**config.mk**
```make
export PLATFORM = ihp-sg13g2
export DESIGN_NAME = mem_arbiter
export DESIGN_NICKNAME = d
export VERILOG_FILES = /design/src/rtl/mem_arb_pkg.sv /design/src/rtl/rr_arbiter2.sv /design/src/rtl/mem_arbiter.sv
export SDC_FILE = /design/constraint.sdc
export NUM_CORES = 1
export LEC_CHECK = 0
export ABC_AREA = 1
export BUFFER_PORTS_ARGS = -buffer_cell sg13g2_buf_2
export CAP_MARGIN = 20
export CORE_ASPECT_RATIO = 0.75
export CORE_MARGIN = 22
export CORE_UTILIZATION = 42
export CTS_CLUSTER_SIZE = 6
export DETAILED_ROUTE_END_ITERATION = 16
export GPL_TIMING_DRIVEN = 0
export PLACE_DENSITY_LB_ADDON = 0.2
export SKIP_CTS_REPAIR_TIMING = 1
export SLEW_MARGIN = 20
export SYNTH_ARGS = -nofsm -noshare
export SYNTH_HDL_FRONTEND = slang
export SYNTH_HIERARCHICAL = 1
export SYNTH_SLANG_ARGS = --single-unit
```
**constraint.sdc**
```tcl
create_clock -name clk -period 3.5 [get_ports clk]
set_input_delay 0.35 -clock clk [delete_from_list [all_inputs] [get_ports clk]]
set_output_delay 0.35 -clock clk [all_outputs]
set_load 0.01 [all_outputs]
```
**src/rtl/mem_arb_pkg.sv**
```systemverilog
// Shared types and default sizing for the I/D-cache memory arbiter.
package mem_arb_pkg;

    typedef enum logic [1:0] {
        IDLE   = 2'd0,
        ACCESS = 2'd1,
        RESP   = 2'd2
    } state_e;

    typedef enum logic {
        GRANT_I = 1'b0,
        GRANT_D = 1'b1
    } grant_e;

    localparam int unsigned MEM_LATENCY_DEF = 10;
    localparam int unsigned LINE_BITS_DEF   = 128;
    localparam int unsigned ADDR_W_DEF      = 32;

endpackage

```
**src/rtl/rr_arbiter2.sv**
```systemverilog
// Two-requester grant logic; ARB_DCACHE_PRIO_EN makes the D-cache win every tie.
module rr_arbiter2
    import mem_arb_pkg::*;
(
    input  logic req_icache_i,
    input  logic req_dcache_i,
    input  logic last_grant_i,
    output logic grant_dcache_c,
    output logic any_req_c
);

    assign any_req_c = req_icache_i | req_dcache_i;

`ifdef ARB_DCACHE_PRIO_EN
    logic unused_last_grant;
    assign unused_last_grant = last_grant_i;
    assign grant_dcache_c    = req_dcache_i;
`else
    // On a tie the requester not served last wins.
    always_comb begin
        grant_dcache_c = req_dcache_i;
        if (req_icache_i && req_dcache_i) begin
            grant_dcache_c = (last_grant_i == logic'(GRANT_I));
        end
    end
`endif

endmodule

```
**src/rtl/mem_arbiter.sv**
```systemverilog
// Shares the line-wide memory port between I-cache and D-cache with round-robin grant.
// Optional ARB_DCACHE_PRIO_EN: D-cache strictly wins ties (handled in rr_arbiter2).
module mem_arbiter
    import mem_arb_pkg::*;
#(
    parameter int unsigned LINE_BITS   = LINE_BITS_DEF,
    parameter int unsigned MEM_LATENCY = MEM_LATENCY_DEF,
    parameter int unsigned ADDR_W      = ADDR_W_DEF
) (
    input  logic                 clk,
    input  logic                 reset,
    input  logic                 in_icache_read_en,
    input  logic [ADDR_W-1:0]    in_icache_addr,
    output logic [LINE_BITS-1:0] out_icache_read_data,
    output logic                 out_icache_ready,
    input  logic                 in_dcache_read_en,
    input  logic                 in_dcache_write_en,
    input  logic [ADDR_W-1:0]    in_dcache_addr,
    input  logic [LINE_BITS-1:0] in_dcache_write_data,
    output logic [LINE_BITS-1:0] out_dcache_read_data,
    output logic                 out_dcache_ready,
    output logic                 out_mem_read_en,
    output logic                 out_mem_write_en,
    output logic [ADDR_W-1:0]    out_mem_addr,
    output logic [LINE_BITS-1:0] out_mem_write_data,
    input  logic [LINE_BITS-1:0] in_mem_read_data
);

    localparam int unsigned OFF_W    = $clog2(LINE_BITS / 8);
    localparam int unsigned CNT_W    = $clog2(MEM_LATENCY);
    localparam logic [CNT_W-1:0] LAST_CNT = CNT_W'(MEM_LATENCY - 1);

    state_e                state_q, state_d;
    grant_e                gnt_q, gnt_d;
    grant_e                last_q, last_d;
    logic [CNT_W-1:0]      cnt_q, cnt_d;
    logic                  wr_q, wr_d;
    logic [ADDR_W-1:0]     addr_q, addr_d;
    logic [LINE_BITS-1:0]  wdata_q, wdata_d;
    logic                  mem_rd_q, mem_rd_d;
    logic                  mem_wr_q, mem_wr_d;
    logic [ADDR_W-1:0]     mem_addr_q, mem_addr_d;
    logic [LINE_BITS-1:0]  mem_wdata_q, mem_wdata_d;
    logic                  irdy_q, irdy_d;
    logic                  drdy_q, drdy_d;
    logic [LINE_BITS-1:0]  irdata_q, irdata_d;
    logic [LINE_BITS-1:0]  drdata_q, drdata_d;

    logic dreq_c;
    logic grant_dcache_c;
    logic any_req_c;

    assign dreq_c = in_dcache_read_en | in_dcache_write_en;

    rr_arbiter2 u_arb (
        .req_icache_i   (in_icache_read_en),
        .req_dcache_i   (dreq_c),
        .last_grant_i   (logic'(last_q)),
        .grant_dcache_c (grant_dcache_c),
        .any_req_c      (any_req_c)
    );

    always_ff @(posedge clk) begin
        if (reset) begin
            state_q     <= IDLE;
            gnt_q       <= GRANT_I;
            last_q      <= GRANT_I;
            cnt_q       <= '0;
            wr_q        <= 1'b0;
            addr_q      <= '0;
            wdata_q     <= '0;
            mem_rd_q    <= 1'b0;
            mem_wr_q    <= 1'b0;
            mem_addr_q  <= '0;
            mem_wdata_q <= '0;
            irdy_q      <= 1'b0;
            drdy_q      <= 1'b0;
            irdata_q    <= '0;
            drdata_q    <= '0;
        end else begin
            state_q     <= state_d;
            gnt_q       <= gnt_d;
            last_q      <= last_d;
            cnt_q       <= cnt_d;
            wr_q        <= wr_d;
            addr_q      <= addr_d;
            wdata_q     <= wdata_d;
            mem_rd_q    <= mem_rd_d;
            mem_wr_q    <= mem_wr_d;
            mem_addr_q  <= mem_addr_d;
            mem_wdata_q <= mem_wdata_d;
            irdy_q      <= irdy_d;
            drdy_q      <= drdy_d;
            irdata_q    <= irdata_d;
            drdata_q    <= drdata_d;
        end
    end

    always_comb begin
        state_d     = state_q;
        gnt_d       = gnt_q;
        last_d      = last_q;
        cnt_d       = cnt_q;
        wr_d        = wr_q;
        addr_d      = addr_q;
        wdata_d     = wdata_q;
        mem_rd_d    = 1'b0;
        mem_wr_d    = 1'b0;
        mem_addr_d  = '0;
        mem_wdata_d = '0;
        irdy_d      = 1'b0;
        drdy_d      = 1'b0;
        irdata_d    = irdata_q;
        drdata_d    = drdata_q;

        case (state_q)
            IDLE: begin
                if (any_req_c) begin
                    cnt_d   = '0;
                    state_d = ACCESS;
                    if (grant_dcache_c) begin
                        gnt_d   = GRANT_D;
                        wr_d    = in_dcache_write_en;
                        addr_d  = in_dcache_addr;
                        wdata_d = in_dcache_write_en ? in_dcache_write_data : '0;
                    end else begin
                        gnt_d   = GRANT_I;
                        wr_d    = 1'b0;
                        addr_d  = in_icache_addr;
                        wdata_d = '0;
                    end
                end
            end
            ACCESS: begin
                if (cnt_q == LAST_CNT) begin
                    cnt_d   = '0;
                    state_d = RESP;
                    if (gnt_q == GRANT_D) begin
                        drdy_d = 1'b1;
                        if (!wr_q) drdata_d = in_mem_read_data;
                    end else begin
                        irdy_d   = 1'b1;
                        irdata_d = in_mem_read_data;
                    end
                end else begin
                    cnt_d = cnt_q + CNT_W'(1);
                end
            end
            RESP: begin
                cnt_d   = '0;
                last_d  = gnt_q;
                state_d = IDLE;
            end
            default: state_d = IDLE;
        endcase

        // Memory strobes are registered so they are valid for every ACCESS cycle.
        if (state_d == ACCESS) begin
            mem_rd_d    = !wr_d;
            mem_wr_d    = wr_d;
            mem_addr_d  = {addr_d[ADDR_W-1:OFF_W], {OFF_W{1'b0}}};
            mem_wdata_d = wdata_d;
        end
    end

    assign out_icache_read_data = irdata_q;
    assign out_icache_ready     = irdy_q;
    assign out_dcache_read_data = drdata_q;
    assign out_dcache_ready     = drdy_q;
    assign out_mem_read_en      = mem_rd_q;
    assign out_mem_write_en     = mem_wr_q;
    assign out_mem_addr         = mem_addr_q;
    assign out_mem_write_data   = mem_wdata_q;

endmodule
```
[Word level (Yosys, flattened, before mapping)]
Index checks and enable logic that the tools add are counted.
Cells by class
  equality and inequality tests: 5
  bitwise operators: 8
  muxes and demuxes: 20
  reductions and logical operators: 10
  add/sub/neg operators: 1
Operator list (count)
  128-bit two-way mux: 4
  32-bit two-way mux: 3
  4-bit case mux with 3 select lines: 1
  4-bit two-way mux: 2
  1-bit two-way mux: 7
  1-bit inverter: 6
  4-bit by 1-bit adder with 4-bit output (second input constant): 1
  2-bit by 1-bit == test with 1-bit output (second input constant): 2
  4-bit == test (second input constant): 1
  2-bit two-way mux: 2
  2-bit case mux with 2 select lines: 1
  2-bit AND reduction: 2
  4-bit AND reduction: 1
  3-bit AND reduction: 1
  3-bit nonzero test: 1
  3-bit OR reduction: 1
  2-bit == test (second input constant): 1
  2-bit zero test: 1
  2-bit inequality test (second input constant): 1
  1-bit bitwise OR: 2
  2-bit OR reduction: 1
  1-bit logical AND: 1
  1-bit zero test: 1
Storage, ports and cells
  bits of input ports: 325
  logic and storage cells: 61
  bits in registers: 589

[Depth between registers and ports, before layout]
Gate-level depths: netlist of run 1.
  depth after elaboration: 7
  depth in mapped cells: 13

[Modules after synthesis]
Netlist of run 1, hierarchy kept.
By module, submodules not included
  mem_arbiter: cells an instance 2575, times used 1, seq. area each 28462.5 um^2, area an instance 47465.3 um^2
  rr_arbiter2: cells an instance 3, times used 1, seq. area each 0.0 um^2, area an instance 34.5 um^2

[Worst setup path after synthesis of run 1]
OpenSTA, ideal clock, no wires.
  path kind: input -> register
  start point: input port in_dcache_write_en
  end point: register mem_wdata_q[100], in the netlist out_mem_write_data[100]
  path slack: 2154 ps
  cell stages on the path: 13
  data required time: 3380 ps
  arrival: 1226 ps
  setup time: 120 ps
  path through: or2_1 -> inv_4 -> nand2b_1 -> inv_1 -> nor2_2 -> nand2_2 -> buf_4 -> inv_2 -> o21ai_1 -> buf_8 -> buf_16 -> buf_16 -> nor2_1
Between the ends
  longest elaborated chain between the ends: 7
  elaborated cells on any way between the ends: 13
  those cells by class: 1 x eq/ne; 7 x mux; 3 x bitwise; 2 x reduce/logical
Ends and longest elaborated chain
  from (decl): line mem_arbiter.sv:17  | input logic in_dcache_write_en,
  1-bit bitwise OR *: line mem_arbiter.sv:53  | assign dreq_c = in_dcache_read_en | in_dcache_write_en;
  1-bit bitwise OR *: line rr_arbiter2.sv:12  | assign any_req_c = req_icache_i | req_dcache_i;
  net any_req_c: line mem_arbiter.sv:51  | logic any_req_c;
  2-bit two-way mux: line mem_arbiter.sv:118  | if (any_req_c) begin
  2-bit case mux with 2 select lines: line mem_arbiter.sv:116  | case (state_q)
  2-bit by 1-bit == test with 1-bit output: line mem_arbiter.sv:158  | if (state_d == ACCESS) begin
  1-bit inverter (no source line)
  2-bit OR reduction (no source line)
  to (signal assigned): line mem_arbiter.sv:91  | mem_wdata_q <= mem_wdata_d;
  to (decl): line mem_arbiter.sv:43  | logic [LINE_BITS-1:0] mem_wdata_q, mem_wdata_d;
Mark *: on every way through the listed nets, which the timed path passes. The rest lies on a longest branch.
A chain may end at the register's enable or synchronous reset.

[Worst setup path after layout of run 1]
  start point: register state_q[0]
  end point: register irdata_q[77], in the netlist out_icache_read_data[77]
Between the ends
  longest elaborated chain between the ends: 2
Ends and longest elaborated chain
  from (decl): line mem_arbiter.sv:33  | state_e state_q, state_d;
  from (signal assigned): line mem_arbiter.sv:81  | state_q <= state_d;
  2-bit by 1-bit == test with 1-bit output: line mem_arbiter.sv:116
  3-bit AND reduction (no source line)
  to (signal assigned): line mem_arbiter.sv:94  | irdata_q <= irdata_d;
  to (decl): line mem_arbiter.sv:46  | logic [LINE_BITS-1:0] irdata_q, irdata_d;
Every way passes these cells.

==> impl_metrics.sql, run 1 <==
INSERT INTO impl_metrics (metric_group, metric, value, unit) VALUES
('finish', 'fin_area', '65800', 'um2'),
('cts', 'clkSlewWorstSetupHoldPaths', '20', 'ps'),
('global_routing', 'grt_pass1_wl', '190000', 'um'),
('finish', 'multi_input_area', '14700', 'um2'),
('place', 'port_buffers', '731', ''),
('floorplan', 'initial_util', '0.426', ''),
('floorplan', 'die_y', '335', 'um'),
('setup_path', 'critical_path.max_stage_delay', '570', 'ps'),
('timing', 'rsz0062_at_grt', 'no', ''),
('synth', 'post_synth_xor_area_fraction', '0.000306', ''),
('route', 'route.detailed.drc', '0', ''),
('synth', 'synth_compound_area_frac', '0.0420', ''),
('route', 'via_count_normalized_by_instance_count', '5.31', ''),
('global_routing', 'initial_antenna_violation_count', '0', ''),
('timing', 'timing.slew.headroom', '0.693', ''),
('floorplan', 'core_area', '111000', 'um2'),
('floorplan', 'die_w', '432', 'um'),
('setup_path', 'worst-setup-path-type', 'reg2reg', ''),
('place', 'gp_routability_congestion', '0.555', ''),
('synth', 'yosys-top-cells-area', 'sg13g2_dfrbpq_1, sg13g2_nand4_1, sg13g2_nor2_1', ''),
('setup_path', 'rrSetupSlack', '1260', 'ps'),
('route', 'route.metal4.wl', '6680', 'um'),
('synth', 'largest_family_of_logic_cells_by_synthesized_area', 'simple AND/OR/NAND/NOR gates', ''),
('timing', 'fin_tns_setup', '0', 'ps'),
('synth', 'synth_simple_gate_area_frac', '0.268', ''),
('floorplan', 'io_pins', '745', ''),
('cts', 'clock_sinks', '581', ''),
('global_routing', 'grt_start_max_net_pins', '17', ''),
('timing', 'setup_ws', '1260', 'ps'),
('place', 'dpl-instance-area', '59900', 'um2'),
('synth', 'ys_top_cells_by_count', 'sg13g2_dfrbpq_1, sg13g2_nor2_1, sg13g2_nand2_1', ''),
('run_status', 'result_of_the_run', 'finished with violations', ''),
('route', 'drt_wl_total', '137000', 'um'),
('global_routing', 'grt-ovfl-total', '0', ''),
('flow_run', 'cap_viol_max_count', '0', ''),
('timing', 'timing_worst_slew_pin_value', '770', 'ps'),
('min_path', 'min_delay_worst_endpoint', 'out_mem_write_data[59]', ''),
('synth', 'synthesis.yosys.warnings', '4', ''),
('setup_path', 'worst_ep_arrival_time', '2470', 'ps'),
('min_path', 'worstHoldPathCells', '3', ''),
('pwr', 'power.total', '17.9', 'mW'),
('cts', 'cts_inserted_buffers', '114', ''),
('floorplan', 'taps', '0', ''),
('synth', 'synth_cell_types', '29', ''),
('setup_path', 'critical_path_peak_fanout', '8', ''),
('timing', 'drv_fanout', '1', ''),
('cts', 'clock_tree.buffer_depth', '3', ''),
('finish', 'diodes', '0', ''),
('timing', 'period_share', '0.640', ''),
('pwr', 'powerDensity', '272', 'nW/um2'),
('route', 'wl_metal3', '53400', 'um'),
('route', 'ant_nets', '0', ''),
('pwr', 'power.static_leakage', '3320', 'nW'),
('synth', 'post-synth-top-area-cell', 'sg13g2_dfrbpq_1', ''),
('route', 'drt_iter0_markers', '1353', ''),
('floorplan', 'design.die.area', '145000', 'um2'),
('setup_path', 'required', '3730', 'ps'),
('setup_path', 'cp_cell_sequence', 'inv_2 > nor2_1 > buf_8 > buf_1 > nand3_1 > buf_4 > buf_16 > buf_1 > buf_16 > buf_1 > nand2b_1 > nor2b_1', ''),
('synth', 'yosys_register_bits', '581', ''),
('timing', 'timing.fmax', '447', 'MHz'),
('setup_path', 'regToRegStartpoint', 'state_q[0]', ''),
('route', 'drtPass1Iterations', '5', ''),
('place', 'detailedPlace.worstSlack', '915', 'ps'),
('synth', 'synth_sequential_area_ratio', '0.599', ''),
('cts', 'tritoncts', 'done', ''),
('run_status', 'violations_in_the_final_reports', 'max-fanout violations', ''),
('pwr', 'power.ir.vdd_worst', '6.66', 'mV'),
('setup_path', 'timing.critical_path.mode_cell', 'sg13g2_buf_1', ''),
('synth', 'syn_inst', '2578', ''),
('global_routing', 'globalRouteTotalUtil', '0.119', ''),
('global_routing', 'first_global_vias', '22900', '');
## where the power goes
part | switching, mW | internal (mW)
Combinational | 0.641 | 0.385
Sequential | 0.0312 | 9.21
Clock | 2.31 | 5.33
Total | 2.98 | 14.9
## per-layer routing
metal | vias up | global-route usage
Metal5 | - | 0
Metal4 | 2 | 0.00598
Metal3 | 624 | 0.170
Metal2 | 10300 | 0.316
Metal1 | 11600 | -
## stage by stage
stage	std cells	utilization	hold slack, ps
after floorplan	3161	-	293
after global placement	3892	0.524	311
after detailed placement	4108	0.538	314
after CTS	4238	0.590	117
after global routing	4238	0.590	121
final	4238	0.590	217
## cells by family after synthesis
logic type,Yosys count
compound gates,194
xor+xnor,1
buf+inv,368
flops,581
other cells,2
simple gates,1432
## critical path, delay by kind of cell, from the launching register on
kind,cells,cell delay [ps]
buffers and inverters,8,1570
flip-flops,1,180
AND/OR/NAND/NOR,4,360
## area by class of cell
cell class	count	area share
multi-input combinational	1627	0.224
timing repair buffer	947	0.125
clock inverter	1	0.0000827
clock buffer	129	0.0889
sequential	581	0.433
buffer	231	0.0535
tie	585	0.0645
inverter	137	0.0116
## flip-flops by register name (all words and copies together) (netlist names)
signal	cells
wdata_q	128
out_mem_read_en	1
addr_q	28
gnt_q	1
out_dcache_read_data	128
cnt_q	4
wr_q	1
state_q	2
out_mem_addr	28
out_mem_write_data	128
last_q	1
out_mem_write_en	1
out_icache_read_data	128
out_icache_ready	1
out_dcache_ready	1
## cell usage in the layout, fill, tap and decap left out, types with 151 or more instances in the layout
cell type        instances
sg13g2_nand2b_1        222
sg13g2_dfrbpq_1        581
sg13g2_buf_1           280
sg13g2_tiehi           581
sg13g2_nor2b_1         251
sg13g2_buf_2           806
sg13g2_nand2_1         298
sg13g2_nand4_1         256
sg13g2_nor2_1          319
sg13g2_buf_16          151
## how the worst max path moves through the flow
stage	from	end	slack [ps]
after CTS	state_q[1]	out_icache_read_data[77]	1160
final	state_q[0]	out_icache_read_data[77]	1260
after floorplan	in_dcache_write_en	out_mem_write_data[100]	2150
after detailed placement	in_dcache_write_en	out_mem_write_data[115]	910
after global routing	state_q[0]	out_icache_read_data[56]	1020
after global placement	in_dcache_write_en	out_mem_addr[15]	1820
No activity file was read; power rests on OpenSTA's default activity.
==> run 2, diff against run 1 <==
==> constraint.sdc (replaced) <==
create_clock -name clk -period 2 [get_ports clk]
set_input_delay 0.2 -clock clk [delete_from_list [all_inputs] [get_ports clk]]
set_output_delay 0.2 -clock clk [all_outputs]
set_load 0.01 [all_outputs]
==> run 2 against run 1 <==
  * Sequential power rose by 75%
  * Critical endpoint is now out_mem_write_data[116]
  * Count of clock-buffer cells in the layout did not move
  * The run still ends with max-fanout violations unresolved
  * Utilization rose by 0.26 points
  * Register-to-register slack got worse by 1100 ps
==> impl_metrics.sql, run 2 (synthesized netlist as in run 1, its figures left out) <==
INSERT INTO impl_metrics (metric_group, metric, value, unit) VALUES
('min_path', 'worstHoldPathCells', '3', ''),
('floorplan', 'rows', '76', ''),
('pwr', 'power_switching_share', '0.167', ''),
('pwr', 'share_seq_of_total_power', '0.516', ''),
('floorplan', 'core_area', '111000', 'um2'),
('timing', 'rsz0062_at_grt', 'no', ''),
('finish', 'diodes', '0', ''),
('global_routing', 'globalRouteTotalUtil', '0.119', ''),
('floorplan', 'design.die.area', '145000', 'um2'),
('setup_path', 'worst_ep_arrival_time', '2010', 'ps'),
('floorplan', 'taps', '0', ''),
('route', 'drt_wl_total', '138000', 'um'),
('global_routing', 'grt_start_max_net_pins', '17', ''),
('route', 'route.detailed.wl_per_inst', '32.4', 'um'),
('timing', 'fin_tns_setup', '0', 'ps'),
('route', 'route.detailed.drc', '0', ''),
('timing', 'fin_skew', '14.2', 'ps'),
('setup_path', 'worst-setup-path-type', 'reg2reg', ''),
('setup_path', 'required', '2220', 'ps'),
('route', 'wl_metal3', '53300', 'um'),
('cts', 'worstSkewPairLatency', '350', 'ps'),
('finish', 'flow.area_growth_from_synthesis', '39.1', '%'),
('floorplan', 'die_y', '335', 'um'),
('place', 'dpl.cell_count', '4108', ''),
('pwr', 'p_switching', '5.23', 'mW'),
('timing', 'period_share', '0.899', ''),
('place', 'gp_routability_congestion', '0.555', ''),
('place', 'dpl-instance-area', '59900', 'um2'),
('finish', 'mostFrequentLayoutCell', 'sg13g2_buf_2', ''),
('cts', 'clock_sinks', '581', ''),
('pwr', 'power.share.combinational', '0.058', ''),
('global_routing', 'grt_pass1_wl', '190000', 'um'),
('cts', 'cts-root-buf', 'sg13g2_buf_16', ''),
('pwr', 'clock_power_share', '0.427', ''),
('floorplan', 'initial_util', '0.426', ''),
('cts', 'tritoncts', 'done', ''),
('timing', 'timing.fmax', '556', 'MHz'),
('timing', 'period_needed', '1800', 'ps'),
('finish', 'fraction_of_layout_instances_using_a_drive_strength_above_1', '0.263', ''),
('timing', 'timing.slew.headroom', '0.833', ''),
('finish', 'final_net_count', '4566', ''),
('floorplan', 'die_w', '432', 'um'),
('place', 'port_buffers', '731', ''),
('pwr', 'power.static_leakage', '3310', 'nW'),
('pwr', 'powerDensity', '475', 'nW/um2'),
('cts', 'htreeDepth', '4', ''),
('min_path', 'worst_hold_class', 'in2reg', ''),
('global_routing', 'first_global_vias', '22900', ''),
('timing', 'drv_fanout', '1', ''),
('pwr', 'power.ir.vdd_worst', '11.7', 'mV'),
('timing', 'hold_violations', '0', ''),
('finish', 'most_frequent_cells_in_the_layout', 'sg13g2_buf_2, sg13g2_dfrbpq_1, sg13g2_tiehi', ''),
('route', 'ant_nets', '0', ''),
('setup_path', 'critical_path_peak_fanout', '8', ''),
('setup_path', 'ff2ff_path_depth', '13', ''),
('place', 'detailedPlacementHpwl', '114000', 'um'),
('route', 'route.vias.total', '22600', ''),
('route', 'metal2Wirelength', '77600', 'um'),
('pwr', 'cell_internal_pwr', '26.1', 'mW'),
('timing', 'setup_violations', '0', ''),
('setup_path', 'timing.critical_path.to_type', 'flop', ''),
('floorplan', 'io_pins', '745', ''),
('setup_path', 'setup_crit_start_kind', 'flop', ''),
('flow_run', 'cap_viol_max_count', '0', ''),
('timing', 'slew_viol_final', '0', ''),
('global_routing', 'grt-ovfl-total', '0', ''),
('run_status', 'violations_in_the_final_reports', 'max-fanout violations', ''),
('finish', 'fin_area', '66100', 'um2'),
('route', 'drt_iter0_markers', '1290', ''),
('cts', 'clock_tree.buffer_depth', '3', ''),
('timing', 'timing_worst_slew_pin_value', '419', 'ps'),
('route', 'drtPass1Iterations', '5', ''),
('run_status', 'result_of_the_run', 'finished with violations', ''),
('timing', 'final.hold.worst_slack', '68.0', 'ps'),
('cts', 'cts_inserted_buffers', '114', ''),
('global_routing', 'initial_antenna_violation_count', '0', ''),
('finish', 'instances_no_fill', '4255', ''),
('route', 'via_count_normalized_by_instance_count', '5.30', ''),
('route', 'route.metal4.wl', '6660', 'um'),
('cts', 'clkSlewWorstSetupHoldPaths', '20', 'ps');
run 2: layout make-up:
type | count | area, um2
Buffer | 231 | 3520
Clock inverter | 1 | 5.44
Sequential cell | 581 | 28500
Tie cell | 585 | 4250
Fill cell | 5880 | 45300
Clock buffer | 129 | 5850
Timing Repair Buffer | 964 | 8490
Inverter | 137 | 760
Multi-Input combinational cell | 1627 | 14700
run 2: power groups by stage:
stage                     combinational, mW  sequential [mW]  clock [mW]
after global placement                 1.61             16.3           0
after detailed placement               1.77             16.3           0
after floorplan                       0.914             16.3           0
after global routing                   2.00             16.2        13.9
final                                  1.81             16.2        13.4
after CTS                              1.78             16.2        13.4
run 2: worst max-delay path: stages (launching register included):
cell,delay (ps)
sg13g2_dfrbpq_1,180
sg13g2_buf_8,80
sg13g2_inv_2,30
sg13g2_nand2_2,40
sg13g2_nor2_2,70
sg13g2_buf_8,100
sg13g2_nor2b_2,50
sg13g2_o21ai_1,120
sg13g2_buf_8,130
sg13g2_buf_16,80
sg13g2_buf_2,330
sg13g2_buf_16,170
sg13g2_buf_1,190
sg13g2_nor2_1,90
run 2: metal layers:
| metal | GRT usage | vias up | share of wire |
|---|---|---|---|
| Metal5 | 0 | - | 0.00037 |
| Metal1 | - | 11600 | - |
| Metal3 | 0.170 | 636 | 0.39 |
| Metal2 | 0.316 | 10300 | 0.56 |
| Metal4 | 0.00598 | 4 | 0.048 |
run 2: final timing paths:
kind	start	slack (ps)	endpoint
min reg2reg	addr_q[11]	320	addr_q[11]
min	in_dcache_write_data[59]	70	out_mem_write_data[59]
max reg2reg	cnt_q[1]	200	out_mem_write_data[116]
max	cnt_q[1]	200	out_mem_write_data[116]
run 2: per-stage QoR:
step                 util  setup slack [ps]  power [mW]
finish              0.593               202        31.4
global route        0.593              4.38        32.1
CTS                 0.590              -342        31.4
detailed placement  0.538              -435        18.1
global placement    0.524               469        17.9
floorplan               -               804        17.2
==> run 3, diff against run 2 <==
--- a/config.mk
+++ b/config.mk
@@ -10,7 +10,7 @@
 export CAP_MARGIN = 20
 export CORE_ASPECT_RATIO = 0.75
 export CORE_MARGIN = 22
-export CORE_UTILIZATION = 42
+export CORE_UTILIZATION = 48
 export CTS_CLUSTER_SIZE = 6
 export DETAILED_ROUTE_END_ITERATION = 16
 export GPL_TIMING_DRIVEN = 0
==> run 3 against run 2 <==
  * The run still ends with max-fanout violations unresolved
  * Sequential power barely moved
  * Critical endpoint is now out_dcache_read_data[83]
  * Cell count fell by 0.40%
  * Largest power group unchanged
  * Hold slack improved by 13 ps
  * Critical path type unchanged
==> impl_metrics.sql, run 3 (synthesized netlist as in run 1, its figures left out) <==
INSERT INTO impl_metrics (metric_group, metric, value, unit) VALUES
('run_status', 'result_of_the_run', 'finished with violations', ''),
('run_status', 'violations_in_the_final_reports', 'max-fanout violations', ''),
('place', 'dpl.cell_count', '4108', ''),
('timing', 'setup_ws', '213', 'ps'),
('route', 'ant_nets', '0', ''),
('cts', 'htreeDepth', '4', ''),
('pwr', 'share_seq_of_total_power', '0.517', ''),
('global_routing', 'first_global_vias', '23000', ''),
('finish', 'area.sequential', '28500', 'um2'),
('cts', 'tritoncts', 'done', ''),
('floorplan', 'design.die.area', '129000', 'um2'),
('route', 'drt_wl_total', '134000', 'um'),
('finish', 'final_net_count', '4549', ''),
('global_routing', 'initial_antenna_violation_count', '0', ''),
('setup_path', 'cp_cell_sequence', 'inv_2 > nor2_1 > buf_8 > buf_2 > nand3_1 > buf_4 > buf_16 > buf_2 > buf_8 > buf_1 > nand2b_1 > nor2b_1', ''),
('timing', 'rsz0062_at_grt', 'no', ''),
('floorplan', 'rows', '71', ''),
('flow_run', 'cap_viol_max_count', '0', ''),
('pwr', 'powerDensity', '476', 'nW/um2'),
('timing', 'timing_worst_slew_pin_value', '427', 'ps'),
('timing', 'period_share', '0.894', ''),
('setup_path', 'cp_top_delay_family', 'buffers and inverters', ''),
('floorplan', 'die_y', '316', 'um'),
('floorplan', 'io_pins', '745', ''),
('place', 'detailedPlace.worstSlack', '-536', 'ps'),
('cts', 'clock_tree.buffer_depth', '3', ''),
('place', 'detailedPlacementHpwl', '111000', 'um'),
('setup_path', 'required', '2210', 'ps'),
('route', 'via_count_normalized_by_instance_count', '5.38', ''),
('place', 'gp_routability_congestion', '0.552', ''),
('finish', 'fraction_of_layout_instances_using_a_drive_strength_above_1', '0.264', ''),
('finish', 'multi_input_area', '14700', 'um2'),
('global_routing', 'grt_pass1_wl', '187000', 'um'),
('min_path', 'worst_hold_class', 'in2reg', ''),
('pwr', 'power.static_leakage', '2480', 'nW'),
('route', 'route.detailed.drc', '0', ''),
('finish', 'finish.utilization', '0.676', ''),
('place', 'dpl-instance-area', '59900', 'um2'),
('pwr', 'cell_internal_pwr', '26.1', 'mW'),
('setup_path', 'worst-setup-path-type', 'reg2reg', ''),
('cts', 'clkSlewWorstSetupHoldPaths', '20', 'ps'),
('floorplan', 'die_w', '407', 'um'),
('setup_path', 'critical_path.max_stage_delay', '220', 'ps'),
('finish', 'diodes', '0', ''),
('setup_path', 'buffering_stage_count_on_the_worst_path_with_inverters_included', '8', ''),
('finish', 'mostFrequentLayoutCell', 'sg13g2_buf_2', ''),
('finish', 'flow.area_growth_from_synthesis', '38.5', '%'),
('timing', 'timing.fmax', '560', 'MHz'),
('pwr', 'power.ir.vdd_worst', '23.2', 'mV'),
('pwr', 'power.share.combinational', '0.057', ''),
('setup_path', 'slowest_stage', 'sg13g2_buf_2', ''),
('floorplan', 'taps', '0', ''),
('timing', 'slew_viol_final', '0', ''),
('route', 'drtPass1Iterations', '5', ''),
('pwr', 'p_switching', '5.20', 'mW'),
('finish', 'most_frequent_cells_in_the_layout', 'sg13g2_buf_2, sg13g2_dfrbpq_1, sg13g2_tiehi', ''),
('pwr', 'clock_power_share', '0.426', ''),
('global_routing', 'globalRouteTotalUtil', '0.131', ''),
('timing', 'hold_violations', '0', ''),
('global_routing', 'grt_start_max_net_pins', '17', ''),
('timing', 'period_needed', '1790', 'ps'),
('global_routing', 'grt-ovfl-total', '0', ''),
('finish', 'instances_no_fill', '4238', ''),
('cts', 'cts-root-buf', 'sg13g2_buf_16', ''),
('setup_path', 'critical_path_peak_fanout', '8', ''),
('cts', 'worstSkewPairLatency', '340', 'ps'),
('timing', 'setup_violations', '0', ''),
('floorplan', 'core_area', '97400', 'um2'),
('floorplan', 'initial_util', '0.488', ''),
('pwr', 'power_switching_share', '0.166', ''),
('finish', 'fin_area', '65800', 'um2'),
('timing', 'timing.slew.headroom', '0.830', ''),
('cts', 'cts_inserted_buffers', '114', ''),
('timing', 'fin_skew', '10.9', 'ps'),
('setup_path', 'worst_ep_arrival_time', '2000', 'ps'),
('cts', 'clock_sinks', '581', ''),
('setup_path', 'setup_crit_start_kind', 'flop', ''),
('route', 'route.vias.total', '22800', ''),
('route', 'drt_iter0_markers', '1473', ''),
('route', 'route.detailed.wl_per_inst', '31.7', 'um'),
('timing', 'drv_fanout', '1', ''),
('place', 'port_buffers', '731', ''),
('setup_path', 'timing.critical_path.to_type', 'flop', ''),
('finish', 'filler_cell_count', '4635', '');
-- run 3: changes by cell type in the layout (fill, tap and decap cells not counted) --
| cell | delta |
|---|---|
| sg13g2_buf_2 | -1 |
| sg13g2_buf_4 | +1 |
| sg13g2_dlygate4sd3_1 | -17 |
-- run 3: power groups by stage --
stage / registers [mW] / logic, mW / clock network, mW
2_1_floorplan: 16.3 / 0.914 / 0
3_3_place_gp: 16.3 / 1.59 / 0
3_5_place_dp: 16.3 / 1.76 / 0
4_1_cts: 16.2 / 1.77 / 13.4
5_1_grt: 16.2 / 1.97 / 13.8
6_report: 16.2 / 1.80 / 13.3
-- run 3: stage by stage --
step	hold WS [ps]	setup TNS, ps	power [mW]
final	80.9	0	31.3
after global routing	13.6	0	32.0
after CTS	0.148	-33520	31.3
after detailed placement	317	-55810	18.1
after global placement	306	0	17.9
after floorplan	293	0	17.2
-- run 3: path summary, 6_finish.rpt --
check / start / end / slack (ps) / cells past startpoint
setup / recovery: state_q[0] / out_dcache_read_data[83] / 210 / 12
hold / removal: in_dcache_write_data[1] / out_mem_write_data[1] / 80 / 3
hold reg to reg: addr_q[17] / out_mem_addr[17] / 320 / 2
setup reg to reg: state_q[0] / out_dcache_read_data[83] / 210 / 12
-- run 3: worst reg2reg max path, delay by kind of cell (launching register included) --
family / cells / stage delay (ps)
buffers and inverters: 8 / 1050
flip-flops: 1 / 190
AND/OR/NAND/NOR: 4 / 430
-- run 3: final cells by class --
type	count	share of cell area
clock buffer	129	0.0889
clock inverter	1	0.0000827
buffer	231	0.0535
multi-input combinational	1627	0.224
sequential	581	0.432
tie	585	0.0645
inverter	137	0.0116
timing repair buffer	947	0.125
-- run 3: routing by layer --
metal | vias to the layer above | GRT usage | wire, um
Metal2 | 10500 | 0.344 | 74000
Metal3 | 747 | 0.189 | 53000
Metal5 | - | 0 | 57
Metal4 | 6 | 0.00742 | 7140
Metal1 | 11600 | - | -
